<file path="src/rtl/visualizador_marcador_pkg.sv">
// -----------------------------------------------------------------------------
// pkg_visualizador
// Shared types and constants for the scoreboard display stage.
//   seg7_t      : seven-segment pattern {g,f,e,d,c,b,a}, active-low
//   SEG_BLANK   : all segments off
//   SEG_DASH    : only segment g lit ('-')
//   SEG_E       : letter 'E'
//   DIG_*       : slot index of each content within the 8-digit frame
//   hex_a_seg7  : 4-bit value -> active-low seven-segment pattern
// -----------------------------------------------------------------------------
package pkg_visualizador;

    typedef logic [6:0] seg7_t;

    localparam seg7_t SEG_BLANK = 7'b1111111;
    localparam seg7_t SEG_DASH  = 7'b0111111;
    localparam seg7_t SEG_E     = 7'b0000110;

    localparam logic [2:0] DIG_DADO0   = 3'd0;
    localparam logic [2:0] DIG_DADO1   = 3'd1;
    localparam logic [2:0] DIG_CONTEO0 = 3'd2;
    localparam logic [2:0] DIG_CONTEO1 = 3'd3;
    localparam logic [2:0] DIG_GANADOR = 3'd4;

    function automatic seg7_t hex_a_seg7(input logic [3:0] valor);
        seg7_t s;
        case (valor)
            4'h0:    s = 7'b1000000;
            4'h1:    s = 7'b1111001;
            4'h2:    s = 7'b0100100;
            4'h3:    s = 7'b0110000;
            4'h4:    s = 7'b0011001;
            4'h5:    s = 7'b0010010;
            4'h6:    s = 7'b0000010;
            4'h7:    s = 7'b1111000;
            4'h8:    s = 7'b0000000;
            4'h9:    s = 7'b0010000;
            4'hA:    s = 7'b0001000;
            4'hB:    s = 7'b0000011;
            4'hC:    s = 7'b1000110;
            4'hD:    s = 7'b0100001;
            4'hE:    s = 7'b0000110;
            default: s = 7'b0001110;
        endcase
        return s;
    endfunction

endpackage

</file>
<file path="src/rtl/visualizador_marcador_decodificador_7seg.sv">
// -----------------------------------------------------------------------------
// decodificador_7seg
// Combinational seven-segment decoder for the currently selected digit.
//   valor     in  4  hex value to show
//   blanco    in  1  force all segments off (highest priority)
//   guion     in  1  force '-' (over the hex value)
//   segmentos out 7  {g,f,e,d,c,b,a}, active-low
// -----------------------------------------------------------------------------
module decodificador_7seg
    import pkg_visualizador::*;
(
    input  logic [3:0] valor,
    input  logic       blanco,
    input  logic       guion,
    output seg7_t      segmentos
);

    always_comb begin
        segmentos = hex_a_seg7(valor);
        if (blanco) begin
            segmentos = SEG_BLANK;
        end else if (guion) begin
            segmentos = SEG_DASH;
        end
    end

endmodule

</file>
<file path="src/rtl/visualizador_marcador.sv">
// -----------------------------------------------------------------------------
// visualizador_marcador
// Time-multiplexes dice faces, win counts and last winner onto an 8-digit
// common-anode seven-segment display. Inputs are snapshotted once per frame
// so no digit tears mid-frame; a new winner blinks digit 4 for BLINK_FRAMES.
//   clk_i       in  1  system clock
//   rst_i       in  1  synchronous reset, active-high
//   dados_i     in  6  {die J1[5:3], die J0[2:0]}
//   conteos_i   in  8  {wins J1[7:4], wins J0[3:0]}
//   ganador_i   in  2  01 J0, 10 J1, 11 tie, 00 none
//   habilita_i  in  1  display enable (scanning never stops)
//   anodos_o    out 8  anode select, active-low
//   segmentos_o out 7  {g,f,e,d,c,b,a}, active-low
//   punto_o     out 1  decimal point, active-low
// -----------------------------------------------------------------------------
module visualizador_marcador
    import pkg_visualizador::*;
#(
    parameter int REFRESH_CYCLES = 100_000,
    parameter int NUM_DIGITS     = 8,
    parameter int BLINK_FRAMES   = 64
) (
    input  logic       clk_i,
    input  logic       rst_i,
    input  logic [5:0] dados_i,
    input  logic [7:0] conteos_i,
    input  logic [1:0] ganador_i,
    input  logic       habilita_i,
    output logic [7:0] anodos_o,
    output logic [6:0] segmentos_o,
    output logic       punto_o
);

    localparam int PW = (REFRESH_CYCLES > 1) ? $clog2(REFRESH_CYCLES) : 1;
    localparam int BW = $clog2(BLINK_FRAMES + 1);

    localparam logic [PW-1:0] PRESC_MAX   = PW'(REFRESH_CYCLES - 1);
    localparam logic [2:0]    IDX_MAX     = 3'(NUM_DIGITS - 1);
    localparam logic [BW-1:0] BLINK_CARGA = BW'(BLINK_FRAMES);

    logic [PW-1:0] presc;
    logic [2:0]    idx;
    logic          primero;
    logic [5:0]    snap_dados;
    logic [7:0]    snap_conteos;
    logic [1:0]    snap_ganador;
    logic [BW-1:0] parpadeo;

    logic          tick;
    logic          wrap;
    logic          captura;
    logic          cambio;

    logic [5:0]    vista_dados;
    logic [7:0]    vista_conteos;
    logic [1:0]    vista_ganador;

    logic [3:0]    sel_valor;
    logic          sel_blanco;
    logic          sel_guion;
    logic          sel_punto_n;
    seg7_t         seg_dec;

    assign tick    = (presc == PRESC_MAX);
    assign wrap    = tick && (idx == IDX_MAX);
    assign captura = primero || wrap;
    assign cambio  = (ganador_i != snap_ganador) && (ganador_i != 2'b00);

    // On the very first cycle after reset the snapshot registers are being
    // loaded in the same edge as the first digit is registered, so the digit
    // path reads the live inputs instead; this is exactly the value captured.
    assign vista_dados   = primero ? dados_i   : snap_dados;
    assign vista_conteos = primero ? conteos_i : snap_conteos;
    assign vista_ganador = primero ? ganador_i : snap_ganador;

    always_comb begin
        sel_valor   = 4'h0;
        sel_blanco  = 1'b0;
        sel_guion   = 1'b0;
        sel_punto_n = 1'b1;
        case (idx)
            DIG_DADO0: begin
                sel_valor = {1'b0, vista_dados[2:0]};
                sel_guion = (vista_dados[2:0] == 3'd0) || (vista_dados[2:0] == 3'd7);
            end
            DIG_DADO1: begin
                sel_valor = {1'b0, vista_dados[5:3]};
                sel_guion = (vista_dados[5:3] == 3'd0) || (vista_dados[5:3] == 3'd7);
            end
            DIG_CONTEO0: begin
                sel_valor   = vista_conteos[3:0];
                sel_punto_n = 1'b0;
            end
            DIG_CONTEO1: begin
                sel_valor = vista_conteos[7:4];
            end
            DIG_GANADOR: begin
                case (vista_ganador)
                    2'b01:   sel_valor = 4'h0;
                    2'b10:   sel_valor = 4'h1;
                    2'b11:   sel_valor = 4'hE;
                    default: sel_guion = 1'b1;
                endcase
                // Odd counter values are the "off" half of the blink cycle.
                sel_blanco = (parpadeo != '0) && parpadeo[0];
            end
            default: begin
                sel_blanco = 1'b1;
            end
        endcase
    end

    decodificador_7seg u_deco (
        .valor     (sel_valor),
        .blanco    (sel_blanco),
        .guion     (sel_guion),
        .segmentos (seg_dec)
    );

    always_ff @(posedge clk_i) begin
        if (rst_i) begin
            presc        <= '0;
            idx          <= '0;
            primero      <= 1'b1;
            snap_dados   <= '0;
            snap_conteos <= '0;
            snap_ganador <= '0;
            parpadeo     <= '0;
            anodos_o     <= 8'hFF;
            segmentos_o  <= SEG_BLANK;
            punto_o      <= 1'b1;
        end else begin
            primero <= 1'b0;

            if (tick) begin
                presc <= '0;
                idx   <= (idx == IDX_MAX) ? 3'd0 : idx + 1'b1;
            end else begin
                presc <= presc + 1'b1;
            end

            if (captura) begin
                snap_dados   <= dados_i;
                snap_conteos <= conteos_i;
                snap_ganador <= ganador_i;
            end

            // A fresh winner always restarts the blink, even mid-blink.
            if (captura && cambio) begin
                parpadeo <= BLINK_CARGA;
            end else if (wrap && (parpadeo != '0)) begin
                parpadeo <= parpadeo - 1'b1;
            end

            anodos_o    <= habilita_i ? ~(8'b1 << idx) : 8'hFF;
            segmentos_o <= seg_dec;
            punto_o     <= sel_punto_n;
        end
    end

endmodule

</file>
<file path="config.mk">
export PLATFORM = asap7
export DESIGN_NAME = visualizador_marcador
export DESIGN_NICKNAME = d
export VERILOG_FILES = /design/src/rtl/visualizador_marcador_pkg.sv /design/src/rtl/visualizador_marcador_decodificador_7seg.sv /design/src/rtl/visualizador_marcador.sv
export SDC_FILE = /design/constraint.sdc
export NUM_CORES = 1
export LEC_CHECK = 0
export BUFFER_PORTS_ARGS = -buffer_cell BUFx2_ASAP7_75t_R
export CAP_MARGIN = 20
export CELL_PAD_IN_SITES_DETAIL_PLACEMENT = 0
export CELL_PAD_IN_SITES_GLOBAL_PLACEMENT = 1
export CORE_MARGIN = 1
export CORE_UTILIZATION = 40
export CORNER = BC
export DETAILED_ROUTE_END_ITERATION = 8
export HOLD_SLACK_MARGIN = 6.0
export PLACE_DENSITY = 0.71
export SYNTH_ARGS = -nofsm -noshare
export SYNTH_HDL_FRONTEND = slang
export SYNTH_HIERARCHICAL = 1
export SYNTH_MINIMUM_KEEP_SIZE = 0
export SYNTH_SLANG_ARGS = --single-unit
</file>
<file path="constraint.sdc">
# times in ps, capacitances in fF
create_clock -name clk_i -period 405 [get_ports clk_i]
set_clock_uncertainty 15 [all_clocks]
set_input_delay 60.75 -clock clk_i [delete_from_list [all_inputs] [get_ports clk_i]]
set_output_delay 60.75 -clock clk_i [all_outputs]
set_load 5 [all_outputs]
</file>
Yosys cells after proc, flatten, opt, wreduce, memory -nomap -nowiden
Memories as Yosys holds them, arrays and structs flattened.
Index checks and enable logic that the tools add are counted.
{"block": "word_totals", "word_cells": 66, "inputBits": 19, "regBits": 60, "romBits": 112, "n_memories": 1}
{"name": "(no name shown)", "depth": 16, "word_bits": 7, "rd": 1, "rd_ports_with_merged_regs": 0, "wr": 0, "line_no": "visualizador_marcador_pkg.sv:27", "source": "case (valor)"}
{"block": "op_classes", "n_bitwise": 2, "add_sub_neg": 3, "reduce_logical": 21, "eq_ne": 12, "muxes": 14, "n_shift": 1}
{"cell": "$mux 7", "n": 3}
{"cell": "$pmux 4 s5", "n": 1}
{"cell": "$add 17x1->17 const B", "n": 1}
{"cell": "$eq 17x17->1 const B", "n": 1}
{"cell": "$eq 3x3->1 const B", "n": 4}
{"cell": "$logic_not 3->1", "n": 3}
{"cell": "$mux 8", "n": 1}
{"cell": "$not 8->8", "n": 1}
{"cell": "$pmux 4 s2", "n": 1}
{"cell": "$reduce_or 2->1", "n": 4}
{"cell": "$shl 1x3->8 const A", "n": 1}
{"cell": "$reduce_bool 7->1", "n": 1}
{"cell": "$sub 7x1->7 const B", "n": 1}
{"cell": "$eq 3x2->1 const B", "n": 2}
{"cell": "$mux 6", "n": 1}
{"cell": "$reduce_or 3->1", "n": 2}
{"cell": "$logic_and 1x1->1", "n": 5}
{"cell": "$eq 2x2->1 const B", "n": 2}
{"cell": "$reduce_bool 2->1", "n": 2}
{"cell": "$reduce_or 4->1", "n": 1}
{"cell": "$add 3x1->3 const B", "n": 1}
{"cell": "$eq 3x1->1 const B", "n": 1}
{"cell": "$logic_or 1x1->1", "n": 3}
{"cell": "$mux 1", "n": 3}
{"cell": "7 further kinds", "n": 7}

Depth between registers and ports, before layout
Gate-level depths: netlist of the first run.
{"block": "logic_depth", "word_depth": 6, "ltp_mapped": 12}

Modules after synthesis
The synthesis of the first run kept the hierarchy.
{"mod": "visualizador_marcador", "instances": 1, "cells_each": 339, "seq_area_each_um2": 17.496, "area_each_um2": 42.078}
{"mod": "decodificador_7seg", "instances": 1, "cells_each": 41, "seq_area_each_um2": 0.000, "area_each_um2": 4.418}

Least setup slack after synthesis of the first run
OpenSTA, ideal clock, no wires.
{"block": "synth_path", "kind": "register -> register", "startpoint": "register primero", "endpoint": "register segmentos_o[3]", "path_stages_with_launch": 12, "required_ps": 383.0, "setup_slack_ps": 137.6, "setup_time_ps": 7.0, "t_arrival_ps": 245.5, "period_less_slack_ps": 267.4, "path_buffers": 2, "path_cell_list": "DFFHQNx1 BUFx2 BUFx2 NOR2x1 AO21x1 INVx1 AND4x1 OR3x1 NOR2x2 AND2x2 OA33x2 OR2x2"}
{"block": "synth_between", "elab_cells_between_ends": 19, "cone_classes": "5 x eq/ne; 7 x mux; 6 x reduce/logical; 1 x memory"}
{"item": "start: declaration", "line_no": "visualizador_marcador.sv:43", "source": "logic primero;"}
{"item": "start signal: assignment", "line_no": "visualizador_marcador.sv:124", "source": "primero <= 1'b1;"}
{"item": "start signal: assignment", "line_no": "visualizador_marcador.sv:133", "source": "primero <= 1'b0;"}
{"item": "$mux 2", "line_no": "visualizador_marcador.sv:74", "source": "assign vista_ganador = primero ? ganador_i : snap_ganador;"}
{"item": "$eq 2x2->1", "line_no": "visualizador_marcador.sv:98", "source": "case (vista_ganador)"}
{"item": "$pmux 4 s2", "line_no": "visualizador_marcador.sv:98"}
{"item": "$pmux 4 s5 (*)", "line_no": "visualizador_marcador.sv:81", "source": "case (idx)"}
{"item": "net sel_valor[3]", "line_no": "visualizador_marcador.sv:58", "source": "logic [3:0] sel_valor;"}
{"item": "$mem_v2 16x7 (*)"}
{"item": "end signal: assignment", "line_no": "visualizador_marcador.sv:156", "source": "segmentos_o <= seg_dec;"}
{"item": "end: declaration", "line_no": "visualizador_marcador.sv:30", "source": "output logic [6:0] segmentos_o,"}
Mark *: on every way through the listed nets, which the timed path passes. The rest lies on a longest branch.
A chain may end at the register's enable or synchronous reset.

Worst setup path after layout of the first run
Ends and elaborated chain as after synthesis.

==> results of run 1 <==
[final cells by class]
| cell class | count | area, µm² |
|---|---|---|
| Fill cell | 617 | 60.6 |
| Multi-Input combinational cell | 238 | 24.4 |
| Sequential cell | 60 | 17.5 |
| Timing Repair Buffer | 39 | 2.90 |
| Inverter | 60 | 2.67 |
| Clock buffer | 13 | 2.46 |
| Tap cell | 78 | 2.27 |
| Clock inverter | 3 | 0.306 |
[worst min path at each step]
stage	endpoint	start
2_1_floorplan	parpadeo[6]	parpadeo[6]
3_3_place_gp	parpadeo[6]	parpadeo[6]
3_5_place_dp	parpadeo[6]	parpadeo[6]
4_1_cts	primero	rst_i
5_1_grt	primero	rst_i
6_report	primero	rst_i
[layout by cell type, fill, tap and decap left out, types with 8 or more instances in the layout]
| master | n |
|---|---|
| AND2x2 | 16 |
| AND3x1 | 26 |
| AO21x1 | 29 |
| BUFx2 | 35 |
| BUFx4 | 9 |
| DFFHQNx1 | 60 |
| INVx1 | 57 |
| NAND2x1 | 25 |
| NOR2x1 | 8 |
| OA211x2 | 20 |
| OA21x2 | 12 |
| OAI21x1 | 12 |
| OR2x2 | 15 |
| OR3x1 | 18 |
| OR4x1 | 9 |
[sequential cells by signal, summed over array words and instances, names as in the netlist]
name          flops
parpadeo          7
anodos_o          8
presc            17
snap_ganador      2
punto_o           1
segmentos_o       7
snap_dados        6
snap_conteos      8
primero           1
idx               3
[per-stage QoR]
stage	worst slack, ps	power (W)	util (%)	cell area (µm²)	hold WS, ps
after floorplan	138	0.000308	-	46.5	24.7
after global placement	95.7	0.000320	43.9	49.7	26.5
after detailed placement	92.6	0.000320	43.9	49.7	26.5
after CTS	92.9	0.000587	46.3	52.4	6.04
after global routing	81.1	0.000598	46.4	52.5	16.7
final	89.6	0.000584	46.4	52.5	18.7
[power groups by stage]
stage / logic, W / clock network (W) / registers, W
5_1_grt: 0.0000785 / 0.000281 / 0.000238
3_3_place_gp: 0.0000741 / 0 / 0.000246
4_1_cts: 0.0000746 / 0.000275 / 0.000238
3_5_place_dp: 0.0000745 / 0 / 0.000246
2_1_floorplan: 0.0000638 / 0 / 0.000244
6_report: 0.0000744 / 0.000272 / 0.000238
[cell families (layout without fill, tap and decap cells)]
| logic type | after synthesis | count (layout) | share of synthesized area, % |
|---|---|---|---|
| and+or+nand+nor | 139 | 139 | 27.8 |
| xor gates and xnor gates | 7 | 7 | 2.48 |
| DFF | 60 | 60 | 37.6 |
| buffers and inverters | 82 | 115 | 9.88 |
| adders and majority gates | 1 | 1 | 0.282 |
| AOI/OAI and AO/OA | 91 | 91 | 22.0 |
[synth_stat cells, drive strengths merged, types with 2 or more instances]
cell	number	area (µm²)
DFFHQN	60	17.5
INV	60	2.67
AND3	30	2.68
AO21	29	2.54
NAND2	25	2.19
BUF	22	1.92
OA211	20	2.33
OR3	20	1.81
AND2	18	1.69
OR2	16	1.43
OA21	12	1.22
OAI21	12	1.40
NOR2	9	0.846
OR4	9	0.919
AO32	6	0.700
OR5	6	0.700
AND4	5	0.525
XNOR2	5	0.831
AO221	4	0.583
AO31	2	0.467
XOR2	2	0.321
[worst max-delay path, delay by kind of cell, from the launching register on]
kind | cells | cell delay (ps)
AOI/OAI and AO/OA | 2 | 47
DFF | 1 | 70
buffers and inverters | 2 | 64
and+or+nand+nor | 5 | 113
[per-layer routing]
layer / vias up / wire [µm]
M1: 1354 / -
M2: 1737 / 362
M3: 129 / 401
M4: 32 / 52
M5: 0 / 26
M6: 0 / 0
M7: - / 0
[timing repair]
action                     in CTS  in global routing
hold buffers                    0                  1
setup buffers                   0                  0
hold endpoints to repair        0                  1
setup endpoints to repair       0                  0
==> summary.md, run 1 <==
| Metric | Value |
|---|---|
| Status | complete, no violations |
| Final setup violation count | 0 |
| CP required | roughly 430 ps |
| PD cells | approximately 11000 mW/mm² |
| Cell row count | 39 |
| Root Driver | BUFx4 |
| Pint | about 0.00044 W |
| M3 Usage GRT | 12.8% |
| GPL Wtd Cong | 0.520 |
| Worst setup path start | primero |
| Ant diodes | 0 |
| Hold path depth | 2 |
| Final period util | between 70% and 80% |
| Syn. warnings | 33 |
| Slew HR | ~70% |
| Cell variety after synth | 41 |
| IO Pins | 35 |
| Htree depth | 3 |
| DRC viols | 0 |
| Worst setup path endpoint | segmentos_o[3] |
| # port buffers | 34 |
| Sequential share of power | between 40% and 50% |
| Unrepaired setup endpoints after global routing | false |
| Max incr delay on CP | around 70 ps |
| CP Cell Sequence | BUFx3 -> NAND2x1 -> OA21x2 -> AND4x1 -> OR3x1 -> INVx1 -> AND2x4 -> OA33x2 -> OR2x2 |
| Switch Pwr | ~0.00014 W |
| CP Capture Type | flop |
| First-pass GRT wire length | between 1 and 1.5 mm |
| Post-CTS resize count | 0 |
| Final hold violation count | 0 |
| R2R setup slack | 90 ps |
| Async S/R FF share, synth | 0% |
| Reg2Reg Depth | 9 |
| Routed WL | 843 µm |
| Dpl hpwl | 621 µm |
| Core Area | between 100 and 150 µm² |
| CTS Buffer Depth | 2 |
| Synthesized area per cell | about 0.12 µm² |
| Pins Over Slew Limit | 0 |
| Routed vias/inst | 6.62 |
| WS Path Type | flop to flop |
| DRT Pass-1 Iters | 3 |
| Number of global-route vias before repair | 3144 |
| RR Startpoint | primero |
| Maximum vdd drop | 4.10 mV |
| Worst-path fanout max | 15 |
| Clock transition at path regs | roughly 17 ps |
| Drt initial violations | 55 |
| #FFs+latches synth | 60 |
| Syn Std Cell Area | 46.5 µm² |
| Clock Latency Late Sink | approximately 46 ps |
| Remaining global-route overflow | 0 |
| Main synth FF type | DFFHQNx1 |
| CP startpoint kind | flop |
| Path category of the worst min-delay check | primary input to flop |
| Layout Cells excl Fill | between 400 and 500 |
| Post-synth net total | ~400 |
| M4 global-route usage | 2.11% |
| Share of layout cells above drive strength 1 | 34.4% |
| Max-cap violations | 0 |
| Cells after Synth | between 300 and 400 |
| Largest net degree at the start of global routing | 21 |
| Die Area | around 160 µm² |
| Global Route M2 Usage | around 15% |
| Net Sw Frac | about 24% |
| CTS buffer count | 9 |
| Die H | between 10 and 15 µm |
| Worst-Margin Slew | between 90 and 100 ps |
| Clock power share | a little under half |
| Leak pwr | approximately 33 nW |
| Clock sinks | 60 |
| Nets | around 430 |
| Final TNS setup | 0 ps |
| Sequential share of the synthesized area | between 30 and 40% |
| CTS tree | built |
| Vias | about 3300 |
| Placed Cells | between 400 and 500 |
| Starting density of the core | approximately two fifths |
| Wire per inst | between 1.5 and 2 µm |
| Die width | ~13 µm |
| Crit path DAT | about 340 ps |
| Layer carrying the most global-route usage | M2 |
| Remaining antenna violation count | 0 |
| P&R area growth vs syn | 12.9% |
| GRT Overall Usage | under 10% |
| Slowest cell on crit path | DFFHQNx1 |
| Max Fclk | 3170 MHz |
| Worst r2r dst | segmentos_o[3] |
| Final min period | ~320 ps |
| Combinational share of power | between 10% and 20% |
(Power assumes the default switching activity.)
==> run 2: changes to the inputs <==
--- a/config.mk
+++ b/config.mk
@@ -14,7 +14,7 @@
 export CORNER = BC
 export DETAILED_ROUTE_END_ITERATION = 8
 export HOLD_SLACK_MARGIN = 6.0
-export PLACE_DENSITY = 0.71
+export PLACE_DENSITY = 0.73
 export SYNTH_ARGS = -nofsm -noshare
 export SYNTH_HDL_FRONTEND = slang
 export SYNTH_HIERARCHICAL = 1
==> constraint.sdc (replaced) <==
# times in ps, capacitances in fF
create_clock -name clk_i -period 260 [get_ports clk_i]
set_clock_uncertainty 15 [all_clocks]
set_input_delay 39 -clock clk_i [delete_from_list [all_inputs] [get_ports clk_i]]
set_output_delay 39 -clock clk_i [all_outputs]
set_load 5 [all_outputs]
==> run 2 against run 1 <==
Against the previous run: global-route usage increased by 0.063 points; critical path depth grew 1; clock power is 16% higher; register-to-register slack got worse by 84 ps; cell count increased by 5.1%; non-clock buffer count grew 26; combinational power increased by 71%; flip-flop and latch count stayed put; critical endpoint unchanged.
==> summary.md, run 2 (same netlist as run 1, synthesis figures left out) <==
| Metric | Value |
|---|---|
| Routed vias/inst | approximately 6.6 |
| Vias | 3380 |
| Unrepaired setup endpoints after global routing | false |
| Clock sinks | 60 |
| M3 Usage GRT | ~13% |
| Maximum vdd drop | roughly 9.6 mV |
| Final min period | 254 ps |
| Remaining antenna violation count | 0 |
| IO Pins | 35 |
| Largest register FFs | 17 |
| CP required | 288 ps |
| Commonest non-fill, non-tap cell in the layout | DFFHQNx1 |
| Slew HR | between 80% and 90% |
| Starting density of the core | about two fifths |
| # port buffers | 34 |
| Clock transition at path regs | around 16 ps |
| Final period util | about 98% |
| Core Area | ~110 µm² |
| PD cells | approximately 15000 mW/mm² |
| Worst-path fanout max | 7 |
| Clock Latency Late Sink | 46 ps |
| Pins Over Slew Limit | 0 |
| Reg with most FFs | presc |
| Cell row count | 39 |
| CP Capture Type | flop |
| Max Fclk | roughly 3900 MHz |
| Number of global-route vias before repair | ~3200 |
| M4 global-route usage | under 10% |
| # fillers | between 600 and 700 |
| Path category of the worst min-delay check | primary input to flop |
| Placed Cells | roughly 500 |
| Worst-Margin Slew | ~60 ps |
| Largest net degree at the start of global routing | 26 |
| Final TNS setup | 0 ps |
| Die H | roughly 13 µm |
| CTS tree | built |
| Global Route M2 Usage | around 15% |
| GPL Wtd Cong | ~0.54 |
| Layout Cells excl Fill | a little over 500 |
| Share of layout cells above drive strength 1 | about two fifths |
| Max-cap violations | 0 |
| P&R area growth vs syn | 17.0% |
| Root Driver | BUFx4 |
| CTS buffer count | 9 |
| Remaining global-route overflow | 0 |
| Die Area | about 160 µm² |
| Status | complete, no violations |
| WHS | around 7.7 ps |
| Final setup violation count | 0 |
| WS Path Type | flop to flop |
| Crit path DAT | 283 ps |
| Nets | around 450 |
| CP startpoint kind | flop |
| Commonest non-fill, non-tap cells in the layout | 59 x DFFHQNx1, 57 x INVx1, 37 x BUFx2, 29 x AO21x1, 26 x AND3x1 |
| Largest registers | presc (17), anodos_o (8), snap_conteos (8) |
| Die width | approximately 13 µm |
| First-pass GRT wire length | 1.43 mm |
| Htree depth | 3 |
| DRC viols | 0 |
| Final hold violation count | 0 |
| Dpl hpwl | between 600 and 700 µm |
| Drt initial violations | 77 |
| Routed WL | roughly 860 µm |
| Layer carrying the most global-route usage | M2 |
| Leak pwr | between 30 and 40 nW |
| GRT Overall Usage | under 10% |
| CTS Buffer Depth | 2 |
| Wire per inst | around 1.7 µm |
| DRT Pass-1 Iters | 3 |
| Ant diodes | 0 |
-- run 2: changes by cell type in the layout (fill, tap and decap cells not counted), sizes merged --
cell  change
BUF      +26
INV       -1
-- run 2: repair_timing --
item                                    4_1_cts  5_1_grt
resized for setup                             1        6
pin swaps                                     0        3
endpoints found under the setup margin        1        5
setup buffers                                 0        3
gates cloned                                  0        2
hold buffers                                  2        0
hold endpoints to repair                      6        0
-- run 2: final cells by class --
| class | instances | area (µm²) | share of cell area (%) |
|---|---|---|---|
| multi-input combinational | 238 | 24.5 | 45.0 |
| sequential | 60 | 17.5 | 32.2 |
| timing repair buffer | 65 | 5.50 | 10.1 |
| inverter | 60 | 2.68 | 4.93 |
| tap | 78 | 2.27 | 4.18 |
| clock buffer | 13 | 1.82 | 3.35 |
| clock inverter | 2 | 0.146 | 0.268 |
-- run 2: path summary, 6_finish.rpt --
path / slack (ps) / endpoint / cells after the start / from
max: 6 / segmentos_o[3] / 10 / primero
min: 8 / primero / 3 / rst_i
max reg2reg: 6 / segmentos_o[3] / 10 / primero
min reg2reg: 28 / parpadeo[6] / 1 / parpadeo[6]
-- run 2: metal layers --
metal  share of wire (%)  vias up  wire length, µm
M7                     0        -                0
M6                     0        0                0
M5                   2.9        0               25
M4                   6.2       29               53
M3                    49      127              419
M2                    42     1818              362
M1                     -     1406                -
-- run 2: report_power, final --
part / internal, W / switching [W] / total, W
Clock: 0.000181 / 0.000134 / 0.000316
Sequential: 0.000362 / 0.00000700 / 0.000369
Combinational: 0.0000659 / 0.0000615 / 0.000127
Total: 0.000609 / 0.000203 / 0.000812
-- run 2: worst max-delay path, stage by stage (launching register included) --
cell	delay, ps
DFFHQNx1	48
BUFx6f	22
NAND2x1	10
OA21x2	19
NOR2x1	9
AO21x1	15
AO221x1	26
OR2x2	24
OR2x2	19
OA33x2	25
OR2x2	17
-- run 2: stage by stage --
step	power, W	utilization [%]	setup WS, ps	instance area (µm²)
after global placement	0.000504	45.8	-0.190	51.8
after detailed placement	0.000504	45.8	-2.16	51.8
after global routing	0.000835	48.1	0.368	54.4
final	0.000812	48.1	5.64	54.4
after floorplan	0.000480	-	0.341	46.5
after CTS	0.000814	47.6	0.206	53.9
